$ cat src/rtl/ustc_xbar_pkg.sv
// Shared types for the sparse-operand crossbar route controller.
// Latency: n/a (types, constants and a width helper only).
// Backpressure: n/a.
package ustc_xbar_pkg;

  // Source-index width for an N-port crossbar; never narrower than one bit.
  function automatic int xbar_idxw(input int n);
    return (n > 1) ? $clog2(n) : 1;
  endfunction

  // Default port count and the matching index width.
  localparam int XBAR_N_DEF    = 8;
  localparam int XBAR_IDXW_DEF = xbar_idxw(XBAR_N_DEF);

  // Route-controller FSM states.
  typedef enum logic [1:0] {
    ST_IDLE  = 2'd0,
    ST_CHECK = 2'd1,
    ST_HOLD  = 2'd2
  } xbar_state_e;

  // Route request at the default port count: field j names the source for output j.
  typedef struct packed {
    logic [XBAR_N_DEF-1:0][XBAR_IDXW_DEF-1:0] src;
    logic [XBAR_N_DEF-1:0]                    en;
  } xbar_route_t;

endpackage

$ cat src/rtl/ustc_route_conflict_chk.sv
// Pairwise source-compare and range check of a route request; builds the one-hot ctrl matrix.
// Latency: purely combinational.
// Backpressure: none; the caller decides what to do with a conflict.
module ustc_route_conflict_chk
  import ustc_xbar_pkg::*;
#(
  parameter int N    = XBAR_N_DEF,
  parameter int IDXW = xbar_idxw(N)
) (
  input  logic [N*IDXW-1:0] src_i,
  input  logic [N-1:0]      en_i,
  output logic              conflict_o,
  output logic [N*N-1:0]    ctrl_o
);

  // Walk every enabled output: flag out-of-range or shared sources, set bit src*N+j otherwise.
  always_comb begin
    conflict_o = 1'b0;
    ctrl_o     = '0;
    for (int j = 0; j < N; j++) begin
      if (en_i[j]) begin
        // Only reachable when N is not a power of two.
        if (int'(src_i[j*IDXW +: IDXW]) >= N) begin
          conflict_o = 1'b1;
        end
        // A disabled output never conflicts, so both sides must be enabled.
        for (int k = j + 1; k < N; k++) begin
          if (en_i[k] && (src_i[j*IDXW +: IDXW] == src_i[k*IDXW +: IDXW])) begin
            conflict_o = 1'b1;
          end
        end
        // Row i, column j: input i drives output j.
        for (int i = 0; i < N; i++) begin
          if (int'(src_i[j*IDXW +: IDXW]) == i) begin
            ctrl_o[i*N + j] = 1'b1;
          end
        end
      end
    end
  end

endmodule

$ cat src/rtl/ustc_crossbar_route_ctrl.sv
// Crossbar route controller: accepts one route request, checks it, drives ctrl/hold_in through the switch drain.
// Latency: accept at T -> ctrl/hold_in at T+2, out_valid at T+2+DRAIN, idle again at T+3+DRAIN; conflict -> err at T+2.
// Backpressure: req_ready is low from the cycle after accept until the controller is back in IDLE; no queueing.
module ustc_crossbar_route_ctrl
  import ustc_xbar_pkg::*;
#(
  parameter int N     = XBAR_N_DEF,
  parameter int IDXW  = xbar_idxw(N),
  parameter int DRAIN = 2*N - 1
) (
  input  logic              clk,
  input  logic              reset,
  input  logic              req_valid,
  output logic              req_ready,
  input  logic [N*IDXW-1:0] req_src,
  input  logic [N-1:0]      req_en,
  output logic [N*N-1:0]    ctrl,
  output logic              hold_in,
  output logic              out_valid,
  output logic [N-1:0]      out_mask,
  output logic              err_conflict,
  output logic              busy
);

  // Drain counter wide enough to hold DRAIN itself; it parks there rather than wrapping.
  localparam int            CW      = (DRAIN > 0) ? $clog2(DRAIN + 1) : 1;
  localparam logic [CW-1:0] DRAIN_C = CW'(DRAIN);

  xbar_state_e         state_q, state_d;
  logic [N*IDXW-1:0]   src_q, src_d;
  logic [N-1:0]        en_q, en_d;
  logic [N*N-1:0]      ctrl_q, ctrl_d;
  logic [CW-1:0]       cnt_q, cnt_d;
  logic                err_q, err_d;

  logic                accept;
  logic                drain_done;
  logic                chk_conflict;
  logic [N*N-1:0]      chk_ctrl;

  assign accept     = req_valid && req_ready;
  assign drain_done = (cnt_q == DRAIN_C);

  // Checker sees only the registered request, so CHECK is a clean one-cycle stage.
  ustc_route_conflict_chk #(
    .N    (N),
    .IDXW (IDXW)
  ) u_chk (
    .src_i      (src_q),
    .en_i       (en_q),
    .conflict_o (chk_conflict),
    .ctrl_o     (chk_ctrl)
  );

  // FSM state register.
  always_ff @(posedge clk) begin
    if (reset) begin
      state_q <= ST_IDLE;
    end else begin
      state_q <= state_d;
    end
  end

  // FSM next-state: IDLE -> CHECK on accept, CHECK -> HOLD or back to IDLE, HOLD -> IDLE after drain.
  always_comb begin
    state_d = state_q;
    case (state_q)
      ST_IDLE:  if (accept) state_d = ST_CHECK;
      ST_CHECK: state_d = chk_conflict ? ST_IDLE : ST_HOLD;
      ST_HOLD:  if (drain_done) state_d = ST_IDLE;
      default:  state_d = ST_IDLE;
    endcase
  end

  // FSM outputs; ready is forced low while reset is asserted.
  always_comb begin
    req_ready    = (state_q == ST_IDLE) && !reset;
    busy         = (state_q != ST_IDLE);
    hold_in      = (state_q == ST_HOLD);
    out_valid    = (state_q == ST_HOLD) && drain_done;
    out_mask     = out_valid ? en_q : '0;
    ctrl         = ctrl_q;
    err_conflict = err_q;
  end

  // Datapath next-state: capture request, load or reject ctrl, run the drain counter.
  always_comb begin
    src_d  = src_q;
    en_d   = en_q;
    ctrl_d = ctrl_q;
    cnt_d  = cnt_q;
    err_d  = 1'b0;
    case (state_q)
      ST_IDLE: begin
        if (accept) begin
          src_d = req_src;
          en_d  = req_en;
        end
      end
      ST_CHECK: begin
        cnt_d = '0;
        if (chk_conflict) begin
          err_d  = 1'b1;
          ctrl_d = '0;
        end else begin
          ctrl_d = chk_ctrl;
        end
      end
      ST_HOLD: begin
        // ctrl stays frozen for the whole drain and drops on the edge that leaves HOLD.
        if (drain_done) begin
          ctrl_d = '0;
        end else begin
          cnt_d = cnt_q + 1'b1;
        end
      end
      default: begin
        ctrl_d = '0;
      end
    endcase
  end

  // Datapath registers with synchronous clear.
  always_ff @(posedge clk) begin
    if (reset) begin
      src_q  <= '0;
      en_q   <= '0;
      ctrl_q <= '0;
      cnt_q  <= '0;
      err_q  <= 1'b0;
    end else begin
      src_q  <= src_d;
      en_q   <= en_d;
      ctrl_q <= ctrl_d;
      cnt_q  <= cnt_d;
      err_q  <= err_d;
    end
  end

endmodule

$ cat config.mk
export PLATFORM = asap7
export DESIGN_NAME = ustc_crossbar_route_ctrl
export DESIGN_NICKNAME = d
export VERILOG_FILES = /design/src/rtl/ustc_xbar_pkg.sv /design/src/rtl/ustc_route_conflict_chk.sv /design/src/rtl/ustc_crossbar_route_ctrl.sv
export SDC_FILE = /design/constraint.sdc
export NUM_CORES = 1
export LEC_CHECK = 0
export ABC_AREA = 1
export ABC_CLOCK_PERIOD_IN_PS = 280
export BUFFER_PORTS_ARGS = -buffer_cell BUFx2_ASAP7_75t_R
export CELL_PAD_IN_SITES_DETAIL_PLACEMENT = 0
export CELL_PAD_IN_SITES_GLOBAL_PLACEMENT = 1
export CORE_AREA = 1.5 1.5 16.7 16.9
export CORNER = BC
export CTS_BUF_LIST = BUFx4_ASAP7_75t_R BUFx8_ASAP7_75t_R
export CTS_CLUSTER_SIZE = 10
export DETAILED_ROUTE_END_ITERATION = 6
export DIE_AREA = 0 0 18.2 18.4
export PLACE_DENSITY_LB_ADDON = 0.12
export SLEW_MARGIN = 15
export SYNTH_ARGS = -nofsm -noshare
export SYNTH_HDL_FRONTEND = slang
export SYNTH_SLANG_ARGS = --single-unit
$ cat constraint.sdc
# times in ps, capacitances in fF
create_clock -name clk -period 280 [get_ports clk]
set_clock_uncertainty 15 [all_clocks]
set_input_delay 14 -clock clk [delete_from_list [all_inputs] [get_ports clk]]
set_output_delay 14 -clock clk [all_outputs]
set_load 10 [all_outputs]
==> summary.md, run 1 <==
| Metric | Value |
|---|---|
| CP Max Fanout | `7` |
| Root buf cell | `BUFx4` |
| Post-CTS Setup Bufs | `0` |
| Clock transition at path regs | `25 ps` |
| Die area | `335 um2` |
| Drc violations | `0` |
| WL/cell | `2.12 um` |
| Worst hold path type | `in2reg` |
| Final net count | `1,128` |
| GRT Total Usage | `0.0931` |
| Netlist cell types | `31` |
| Clk Latency, worst-skew pair | `53 ps` |
| Fraction of layout cells with a size suffix above 1 | `0.383` |
| Area of the core | `229 um2` |
| Setup tns final | `0 ps` |
| Routability cong. | `0.585` |
| Die width | `18.2 um` |
| CTS tree | `done` |
| CP Capture Type | `flop` |
| Num CTS Buffers | `9` |
| Outcome | `completed` |
| Via density | `6.51` |
| Period minus WS final | `271 ps` |
| ANT nets after route | `0` |
| Slew @ Worst Pin | `157 ps` |
| Gr busiest metal | `M2` |
| M3 Track Usage GR | `0.188` |
| Final Max Tran Viols | `0` |
| Crit path DAT | `296 ps` |
| Adder-Cell Fraction of Synth Area | `0` |
| Seq/Total Area, Yosys | `0.282` |
| M4 Use GR | `0.0236` |
| Commonest non-fill, non-tap cell in the layout | `BUFx2` |
| Maximum capacitance violations | `0` |
| DRT iter0 DRCs | `145` |
| Starting Density | `0.465` |
| Max Clk Rate | `3700 MHz` |
| Seq cells post-synth | `103` |
| RSZ-0062 raised after global routing | `no` |
| DRT Pass-1 Iters | `4` |
| Area grow syn2layout | `21.7%` |
| Setup violators final | `0` |
| Dpl ws | `20.1 ps` |
| Required @ worst endpoint | `305 ps` |
| Detailed Place HPWL | `1.93 mm` |
| Largest family of logic cells by synthesized area | `simple AND/OR/NAND/NOR gates` |
| Synth Net Count | `880` |
| Synthesized area per cell | `0.126 um2` |
| Post-Synthesis Cells | `845` |
| Async SR Flop Fraction | `0` |
| Vias in the first global route | `7,510` |
| Final hold vios | `0` |
| Pwr per Cell Area | `12,100 nW/um2` |
| Clk buf depth | `2` |
| CTS sink cnt | `103` |
| Global route overflow | `0` |
| M2 usage | `0.222` |
| Post-Route WL | `2.56 mm` |
| Setup ws final | `9.46 ps` |
| PortBufs | `111` |
| XOR/XNOR Fraction of Synth Area | `0.0961` |
| Leak Pwr | `86.4 nW` |
| Worst slew margin | `0.510` |
| Vias post-DR | `7,881` |
| Period utilisation layout | `0.966` |
| Largest net degree at the start of global routing | `55` |
| CTS H-tree depth | `3` |
| Global-route wire length before repair | `3.96 mm` |
| Post-synthesis compound-gate area fraction | `0.138` |
| Ant diodes | `0` |
| Crit path kind | `reg2reg` |
| Yosys warns | `1` |
| Die height | `18.4 um` |
| Cell area after synthesis | `107 um2` |
| CP startpoint kind | `flop` |
| Maximum vdd ir drop | `3.19 mV` |
| Area share of and/or/nand/nor cells after synthesis | `0.378` |
| I/O pin total | `112` |
| Commonest cells after routing, fill and taps aside | `BUFx2, NAND2x1, AND3x1, DFFHQNx1, INVx1` |
| Top_reg_cell synth | `DFFHQNx1` |
| # rows | `56` |
flip-flops by register name, indices dropped and copies added (netlist names):
register      flops
ctrl             64
src_q            24
en_q              8
cnt_q             4
state_q           2
err_conflict      1
routing by layer:
metal,up-vias,wire length (um)
M7,-,0
M6,0,0
M5,0,60
M4,72,191
M3,367,1250
M2,4293,1060
M1,3149,-
final cells by class:
type                    count  area, um2
fillers                  1299       99.6
repair buffers            306       24.4
multi-input cells         567       65.3
flip-flops and latches    103       30.0
inverters                 106       4.71
clock buffers              10       1.02
clock inverters             6       1.06
well taps                 112       3.27
where the power goes:
| group | total (W) | switching (W) | internal (W) | leakage [nW] |
|---|---|---|---|---|
| clock network | 0.000320 | 0.000215 | 0.000105 | 1.28 |
| registers | 0.000596 | 0.0000164 | 0.000580 | 16.9 |
| logic | 0.000656 | 0.000394 | 0.000262 | 68.2 |
| total | 0.00157 | 0.000625 | 0.000947 | 86.4 |
cells in the mapped netlist (6+ instances only):
master / number / area (um2)
NAND2x1: 111 / 9.71
AND3x1: 103 / 9.01
DFFHQNx1: 103 / 30.0
INVx1: 101 / 4.42
AOI21x1: 73 / 8.51
NOR2x1: 65 / 5.69
NAND3x1: 47 / 7.54
XOR2x2: 42 / 6.74
AO21x1: 39 / 3.41
BUFx2: 31 / 2.26
BUFx3: 25 / 2.19
NAND3x2: 20 / 5.83
OAI21x1: 18 / 2.10
AND2x2: 14 / 1.22
XNOR2x2: 11 / 1.76
XNOR2x1: 9 / 1.57
BUFx4f: 6 / 0.700
worst paths after layout:
| path | from | endpoint | slack [ps] | depth (start not counted) |
|---|---|---|---|---|
| setup / recovery | en_q[5]$_SDFFE_PP0P_ | ctrl[8]$_SDFFE_PP0P_ | 9 | 10 |
| hold / removal | req_en[1] | en_q[1]$_SDFFE_PP0P_ | 5 | 6 |
| setup reg to reg | en_q[5]$_SDFFE_PP0P_ | ctrl[8]$_SDFFE_PP0P_ | 9 | 10 |
| hold reg to reg | ctrl[55]$_SDFFE_PP0P_ | ctrl[55]$_SDFFE_PP0P_ | 34 | 3 |
per-stage QoR:
step	total power (W)	utilization	hold slack, ps	cells	instance area, um2
after detailed placement	0.00123	0.514	14.5	1060	118
after floorplan	0.00117	-	2.58	845	107
after global placement	0.00122	0.514	14.4	1060	118
after global routing	0.00161	0.566	3.29	1210	130
final	0.00157	0.566	4.91	1210	130
after CTS	0.00157	0.566	3.21	1210	130
critical path, stage by stage (launching register included):
cell,delay [ps]
DFFHQNx1,62
NOR2x1,29
AND2x2,24
OAI21x1,10
NAND2x1,8
OAI21x1,11
OAI21x1,14
NOR3x2,21
BUFx3,35
NAND3x2,10
AOI21x1,10
timing repair:
| item | 4_1_cts | 5_1_grt |
|---|---|---|
| hold endpoints to repair | 45 | 0 |
| resized for setup | 0 | 0 |
| hold buffers | 134 | 0 |
kinds of logic after synthesis:
family	after synthesis
and+or+nand+nor	369
AOI/OAI and AO/OA	135
DFF	103
buffers and inverters	175
xor gates and xnor gates	63
(Power assumes the default switching activity.)
==> inputs of run 2 (changes only) <==
--- a/config.mk
+++ b/config.mk
@@ -7,7 +7,8 @@
 export LEC_CHECK = 0
 export ABC_AREA = 1
 export ABC_CLOCK_PERIOD_IN_PS = 280
-export BUFFER_PORTS_ARGS = -buffer_cell BUFx2_ASAP7_75t_R
+export BUFFER_PORTS_ARGS = -buffer_cell BUFx4_ASAP7_75t_R
+export CAP_MARGIN = 25
 export CELL_PAD_IN_SITES_DETAIL_PLACEMENT = 0
 export CELL_PAD_IN_SITES_GLOBAL_PLACEMENT = 1
 export CORE_AREA = 1.5 1.5 16.7 16.9
==> run 2 against run 1 <==
Compared with the run above:
- sequential power about the same
- routed wire length is essentially flat
- design area increased by 2.5%
- power barely moved
- die area unchanged
- critical path depth rose by 3
- first-iteration DRC count shrank 11%
- critical endpoint is now ctrl[62]$_SDFFE_PP0P_
==> summary.md, run 2 (synthesized netlist as in run 1, its figures left out) <==
| Metric | Value |
|---|---|
| Clk buf depth | `2` |
| Hold Path Depth | `4` |
| Die area | `335 um2` |
| Clk Latency, worst-skew pair | `52 ps` |
| GRT Total Usage | `0.0929` |
| Final Max Tran Viols | `0` |
| Commonest non-fill, non-tap cell in the layout | `BUFx2` |
| RSZ-0062 raised after global routing | `yes` |
| CTS H-tree depth | `3` |
| WL M2 | `1.03 mm` |
| DRT iter0 DRCs | `129` |
| Worst r2r path cells | `13` |
| CTS sink cnt | `103` |
| Ant diodes | `0` |
| Vias in the first global route | `7,394` |
| Final design utilization | `0.580` |
| Clock transition at path regs | `25 ps` |
| Slew @ Worst Pin | `192 ps` |
| Worst slew margin | `0.400` |
| Drc violations | `0` |
| Pwr per Cell Area | `11,800 nW/um2` |
| Root buf cell | `BUFx4` |
| Area of the multi-input gates | `65.6 um2` |
| Final hold vios | `0` |
| Switching share of power | `0.393` |
| Crit path DAT | `314 ps` |
| Die height | `18.4 um` |
| Clk pwr share | `0.196` |
| Filler cells | `1,249` |
| Required @ worst endpoint | `317 ps` |
| Sequential power share | `0.380` |
| # rows | `56` |
| Worst hold path type | `in2reg` |
| Detailed Place HPWL | `1.93 mm` |
| Post-Route WL | `2.56 mm` |
| Setup tns final | `0 ps` |
| Int Pwr | `0.000953 W` |
| Final net count | `1,132` |
| Setup violators final | `0` |
| Vias post-DR | `7,961` |
| Num CTS Buffers | `9` |
| Routability cong. | `0.596` |
| CP Max Fanout | `30` |
| Fraction of layout cells with a size suffix above 1 | `0.388` |
| Global-route wire length before repair | `3.96 mm` |
| Total chip power | `0.00157 W` |
| Period utilisation layout | `0.989` |
| Global route overflow | `0` |
| Combinational share of power | `0.424` |
| M3 wire len | `1.25 mm` |
| PortBufs | `111` |
| Max Clk Rate | `3610 MHz` |
| Starting Density | `0.465` |
| Final std cells w/o fill | `1,214` |
| ANT nets after route | `0` |
| Period minus WS final | `277 ps` |
| Area grow syn2layout | `24.7%` |
| Largest net degree at the start of global routing | `55` |
| Die width | `18.2 um` |
| Maximum capacitance violations | `0` |
| Maximum vdd ir drop | `5.17 mV` |
| Commonest cells after routing, fill and taps aside | `BUFx2, BUFx4, NAND2x1` |
| M4 WL post-DR | `229 um` |
| Leak Pwr | `91.0 nW` |
| CTS tree | `done` |
| Placed insts | `1,064` |
| Register area | `30.0 um2` |
| CP Capture Type | `flop` |
| CP startpoint kind | `flop` |
| Via density | `6.56` |
| WHS | `1.03 ps` |
| Area of the core | `229 um2` |
| I/O pin total | `112` |
| Crit path kind | `reg2reg` |
| Max reg flops | `64` |
| Psw | `0.000618 W` |
| WL/cell | `2.11 um` |
| Outcome | `completed` |
| DRT Pass-1 Iters | `3` |
## run 2: cell types whose count changed in the layout (fill, tap and decap cells not counted), moves of 4 or more
cell,delta
BUFx3,+7
BUFx2,-112
BUFx4,+111
BUFx6f,-4
## run 2: routing by layer
metal  vias up  share of wire  track usage
M4          67          0.089       0.0258
M6           0              0            0
M5           0          0.021       0.0160
M2        4306           0.40        0.222
M1        3152              -            -
M7           -              0            0
M3         436           0.49        0.187
## run 2: final cells by class
| class | count | area share |
|---|---|---|
| repair buffers | 310 | 0.209 |
| well taps | 112 | 0.0245 |
| inverters | 106 | 0.0355 |
| multi-input cells | 567 | 0.493 |
| clock buffers | 10 | 0.00767 |
| clock inverters | 6 | 0.00416 |
| flip-flops and latches | 103 | 0.226 |
## run 2: what timing repair did
| action | 4_1_cts | 5_1_grt |
|---|---|---|
| gates resized for setup | 0 | 7 |
| endpoints found under the hold margin | 45 | 0 |
| setup buffers | 0 | 1 |
| hold buffers | 133 | 0 |
| endpoints found under the setup margin | 0 | 9 |
## run 2: critical path, cell delays in order, from the launching register on
cell and delay (ps):
DFFHQNx1 38, BUFx3 23, INVx1 16, OAI21x1 9
NOR2x1 10, NAND2x1 8, NAND3x1 17, OAI21x1 10
NAND2x1 18, NOR3x2 18, BUFx24 26, NAND3x2 18
AOI21x1 8, BUFx2 16
## run 2: final timing paths
check	start	to	slack [ps]
setup / recovery	src_q[19]$_SDFFE_PP0P_	ctrl[62]$_SDFFE_PP0P_	3
hold / removal	req_valid	state_q[0]$_SDFFE_PP0P_	1
setup reg to reg	src_q[19]$_SDFFE_PP0P_	ctrl[62]$_SDFFE_PP0P_	3
hold reg to reg	ctrl[2]$_SDFFE_PP0P_	ctrl[2]$_SDFFE_PP0P_	34
## run 2: stage by stage
stage | cell area, um2 | setup WS, ps
after floorplan | 107 | 35.0
after global placement | 121 | 14.6
after detailed placement | 121 | 14.1
after CTS | 133 | 13.0
after global routing | 133 | -5.59
final | 133 | 3.15
## run 2: power groups by stage
stage                     combinational [W]  sequential, W  clock, W
final                              0.000667       0.000596  0.000308
after global routing               0.000691       0.000598  0.000324
after CTS                          0.000662       0.000596  0.000310
after detailed placement           0.000616       0.000618         0
after global placement             0.000614       0.000618         0
after floorplan                    0.000554       0.000616         0
==> inputs of run 3 (changes only) <==
--- a/config.mk
+++ b/config.mk
@@ -17,6 +17,7 @@
 export CTS_CLUSTER_SIZE = 10
 export DETAILED_ROUTE_END_ITERATION = 6
 export DIE_AREA = 0 0 18.2 18.4
+export HOLD_SLACK_MARGIN = 10.0
 export PLACE_DENSITY_LB_ADDON = 0.12
 export SLEW_MARGIN = 15
 export SYNTH_ARGS = -nofsm -noshare
==> run 3 against run 2 <==
Compared with the run above:
- combinational power hardly changed
- first-iteration DRC count is 29% lower
- non-clock buffer count is 10 higher
- via count is 0.53% lower
- count of clock-buffer cells in the layout stayed put
- die area stayed put
- register-to-register slack better by 3 ps
- clock power hardly changed
- sequential share of layout area is 0.12 points lower
- global-route usage is 0.059 points higher
- critical endpoint unchanged
- sequential power hardly changed
==> summary.md, run 3 (synthesized netlist as in run 1, its figures left out) <==
| Metric | Value |
|---|---|
| Routability cong. | `0.596` |
| Crit path kind | `reg2reg` |
| Vias post-DR | `7,919` |
| Detailed Place HPWL | `1.93 mm` |
| Sequential power share | `0.379` |
| M3 wire len | `1.25 mm` |
| ANT nets after route | `0` |
| DRT iter0 DRCs | `91` |
| WL M2 | `1.03 mm` |
| Dpl ws | `14.1 ps` |
| Commonest non-fill, non-tap cell in the layout | `BUFx2` |
| Fraction of layout cells with a size suffix above 1 | `0.394` |
| Max Clk Rate | `3650 MHz` |
| Outcome | `completed` |
| Worst hold path type | `in2reg` |
| Setup violators final | `0` |
| CP startpoint kind | `flop` |
| Critical Path Max Stage Delay | `37 ps` |
| Max reg flops | `64` |
| Psw | `0.000618 W` |
| Combinational share of power | `0.426` |
| Largest net degree at the start of global routing | `55` |
| Vias in the first global route | `7,474` |
| Die area | `335 um2` |
| Ant diodes | `0` |
| Area of the core | `229 um2` |
| M4 WL post-DR | `227 um` |
| Slew @ Worst Pin | `159 ps` |
| Via density | `6.47` |
| Period utilisation layout | `0.978` |
| CP Capture Type | `flop` |
| Maximum vdd ir drop | `5.18 mV` |
| I/O pin total | `112` |
| WL/cell | `2.10 um` |
| Global-route wire length before repair | `3.98 mm` |
| Final net count | `1,142` |
| RSZ-0062 raised after global routing | `yes` |
| Crit path DAT | `311 ps` |
| Post-route cell area | `134 um2` |
| Switching share of power | `0.393` |
| Pwr per Cell Area | `11,800 nW/um2` |
| CTS H-tree depth | `3` |
| Required @ worst endpoint | `317 ps` |
| Drc violations | `0` |
| Filler cells | `1,244` |
| Clock transition at path regs | `24 ps` |
| Die width | `18.2 um` |
| Die height | `18.4 um` |
| Final Max Tran Viols | `0` |
| Commonest cells after routing, fill and taps aside | `BUFx2, BUFx4, NAND2x1` |
| Starting Density | `0.465` |
| DRT Pass-1 Iters | `4` |
| Post-DP Area | `121 um2` |
| Setup ws final | `6.23 ps` |
| Final hold vios | `0` |
| GRT Total Usage | `0.0935` |
| Top delay family on crit path | `simple AND/OR/NAND/NOR gates` |
| Int Pwr | `0.000955 W` |
| Num CTS Buffers | `9` |
| PortBufs | `111` |
| Clk Latency, worst-skew pair | `51 ps` |
| Clk buf depth | `2` |
| Area grow syn2layout | `25.4%` |
| Clk pwr share | `0.195` |
| Period minus WS final | `274 ps` |
| Global route overflow | `0` |
| Post-Route WL | `2.57 mm` |
| Leak Pwr | `91.4 nW` |
| Slowest cell on crit path | `DFFHQNx1` |
| Worst slew margin | `0.502` |
| CP Max Fanout | `30` |
| Crit path buffers/inverters | `4` |
| Root buf cell | `BUFx4` |
| CTS sink cnt | `103` |
| Worst-path cell chain | `BUFx3, INVx1, OAI21x1, NOR2x1, NAND2x1, NAND3x1, OAI21x1, NAND2x1, NOR3x2, BUFx24, NAND3x2, AOI21x1, BUFx2` |
| # rows | `56` |
| Maximum capacitance violations | `0` |
| CTS tree | `done` |
[run 3: changes by cell type in the layout (fill, tap and decap cells not counted)]
cell   change
BUFx2     +10
[run 3: final cells by class]
type / instances / area (um2) / share of cell area
inverter: 106 / 4.72 / 0.0353
tap: 112 / 3.27 / 0.0244
clock buffer: 10 / 1.02 / 0.00763
sequential: 103 / 30.0 / 0.225
clock inverter: 6 / 0.554 / 0.00414
multi-input combinational: 567 / 65.6 / 0.490
timing repair buffer: 320 / 28.6 / 0.214
[run 3: worst register-to-register path, delay by kind of cell, from the launching register on]
family,cells,stage delay [ps]
compound gates,3,27
buf+inv,4,90
simple gates,6,105
flops,1,37
[run 3: metrics by stage]
stage               TNS [ps]   util  total power, W  hold WS [ps]  std cells
floorplan                  0      -         0.00117          2.58        845
global placement           0  0.529         0.00123          20.1       1064
detailed placement         0  0.529         0.00123          20.2       1064
CTS                        0  0.580         0.00157          10.0       1221
global route           -5.59  0.583         0.00162          10.4       1224
finish                     0  0.583         0.00157          11.9       1224
[run 3: power groups by stage]
stage	clock network, W	logic [W]	registers, W
2_1_floorplan	0	0.000554	0.000616
3_3_place_gp	0	0.000614	0.000618
3_5_place_dp	0	0.000616	0.000618
4_1_cts	0.000310	0.000664	0.000596
5_1_grt	0.000324	0.000694	0.000598
6_report	0.000307	0.000670	0.000596
[run 3: routing by layer]
| layer | share of wire | global-route usage | vias to the layer above |
|---|---|---|---|
| M5 | 0.022 | 0.0160 | 0 |
| M4 | 0.088 | 0.0258 | 65 |
| M1 | - | - | 3170 |
| M2 | 0.40 | 0.223 | 4282 |
| M7 | 0 | 0 | - |
| M6 | 0 | 0 | 0 |
| M3 | 0.49 | 0.189 | 402 |
[run 3: final timing paths]
| kind | slack (ps) | start | cells past startpoint | to |
|---|---|---|---|---|
| worst max register to register | 6 | src_q[19]$_SDFFE_PP0P_ | 13 | ctrl[62]$_SDFFE_PP0P_ |
| worst min register to register | 34 | cnt_q[1]$_SDFFE_PP0P_ | 2 | cnt_q[1]$_SDFFE_PP0P_ |
| worst min-delay path | 12 | req_en[1] | 6 | en_q[1]$_SDFFE_PP0P_ |
| worst max-delay path | 6 | src_q[19]$_SDFFE_PP0P_ | 13 | ctrl[62]$_SDFFE_PP0P_ |
[run 3: what timing repair did]
action	4_1_cts	5_1_grt
setup endpoints to repair	0	9
hold endpoints to repair	60	2
gates resized for setup	0	7
hold buffers	141	2
setup buffers	0	1
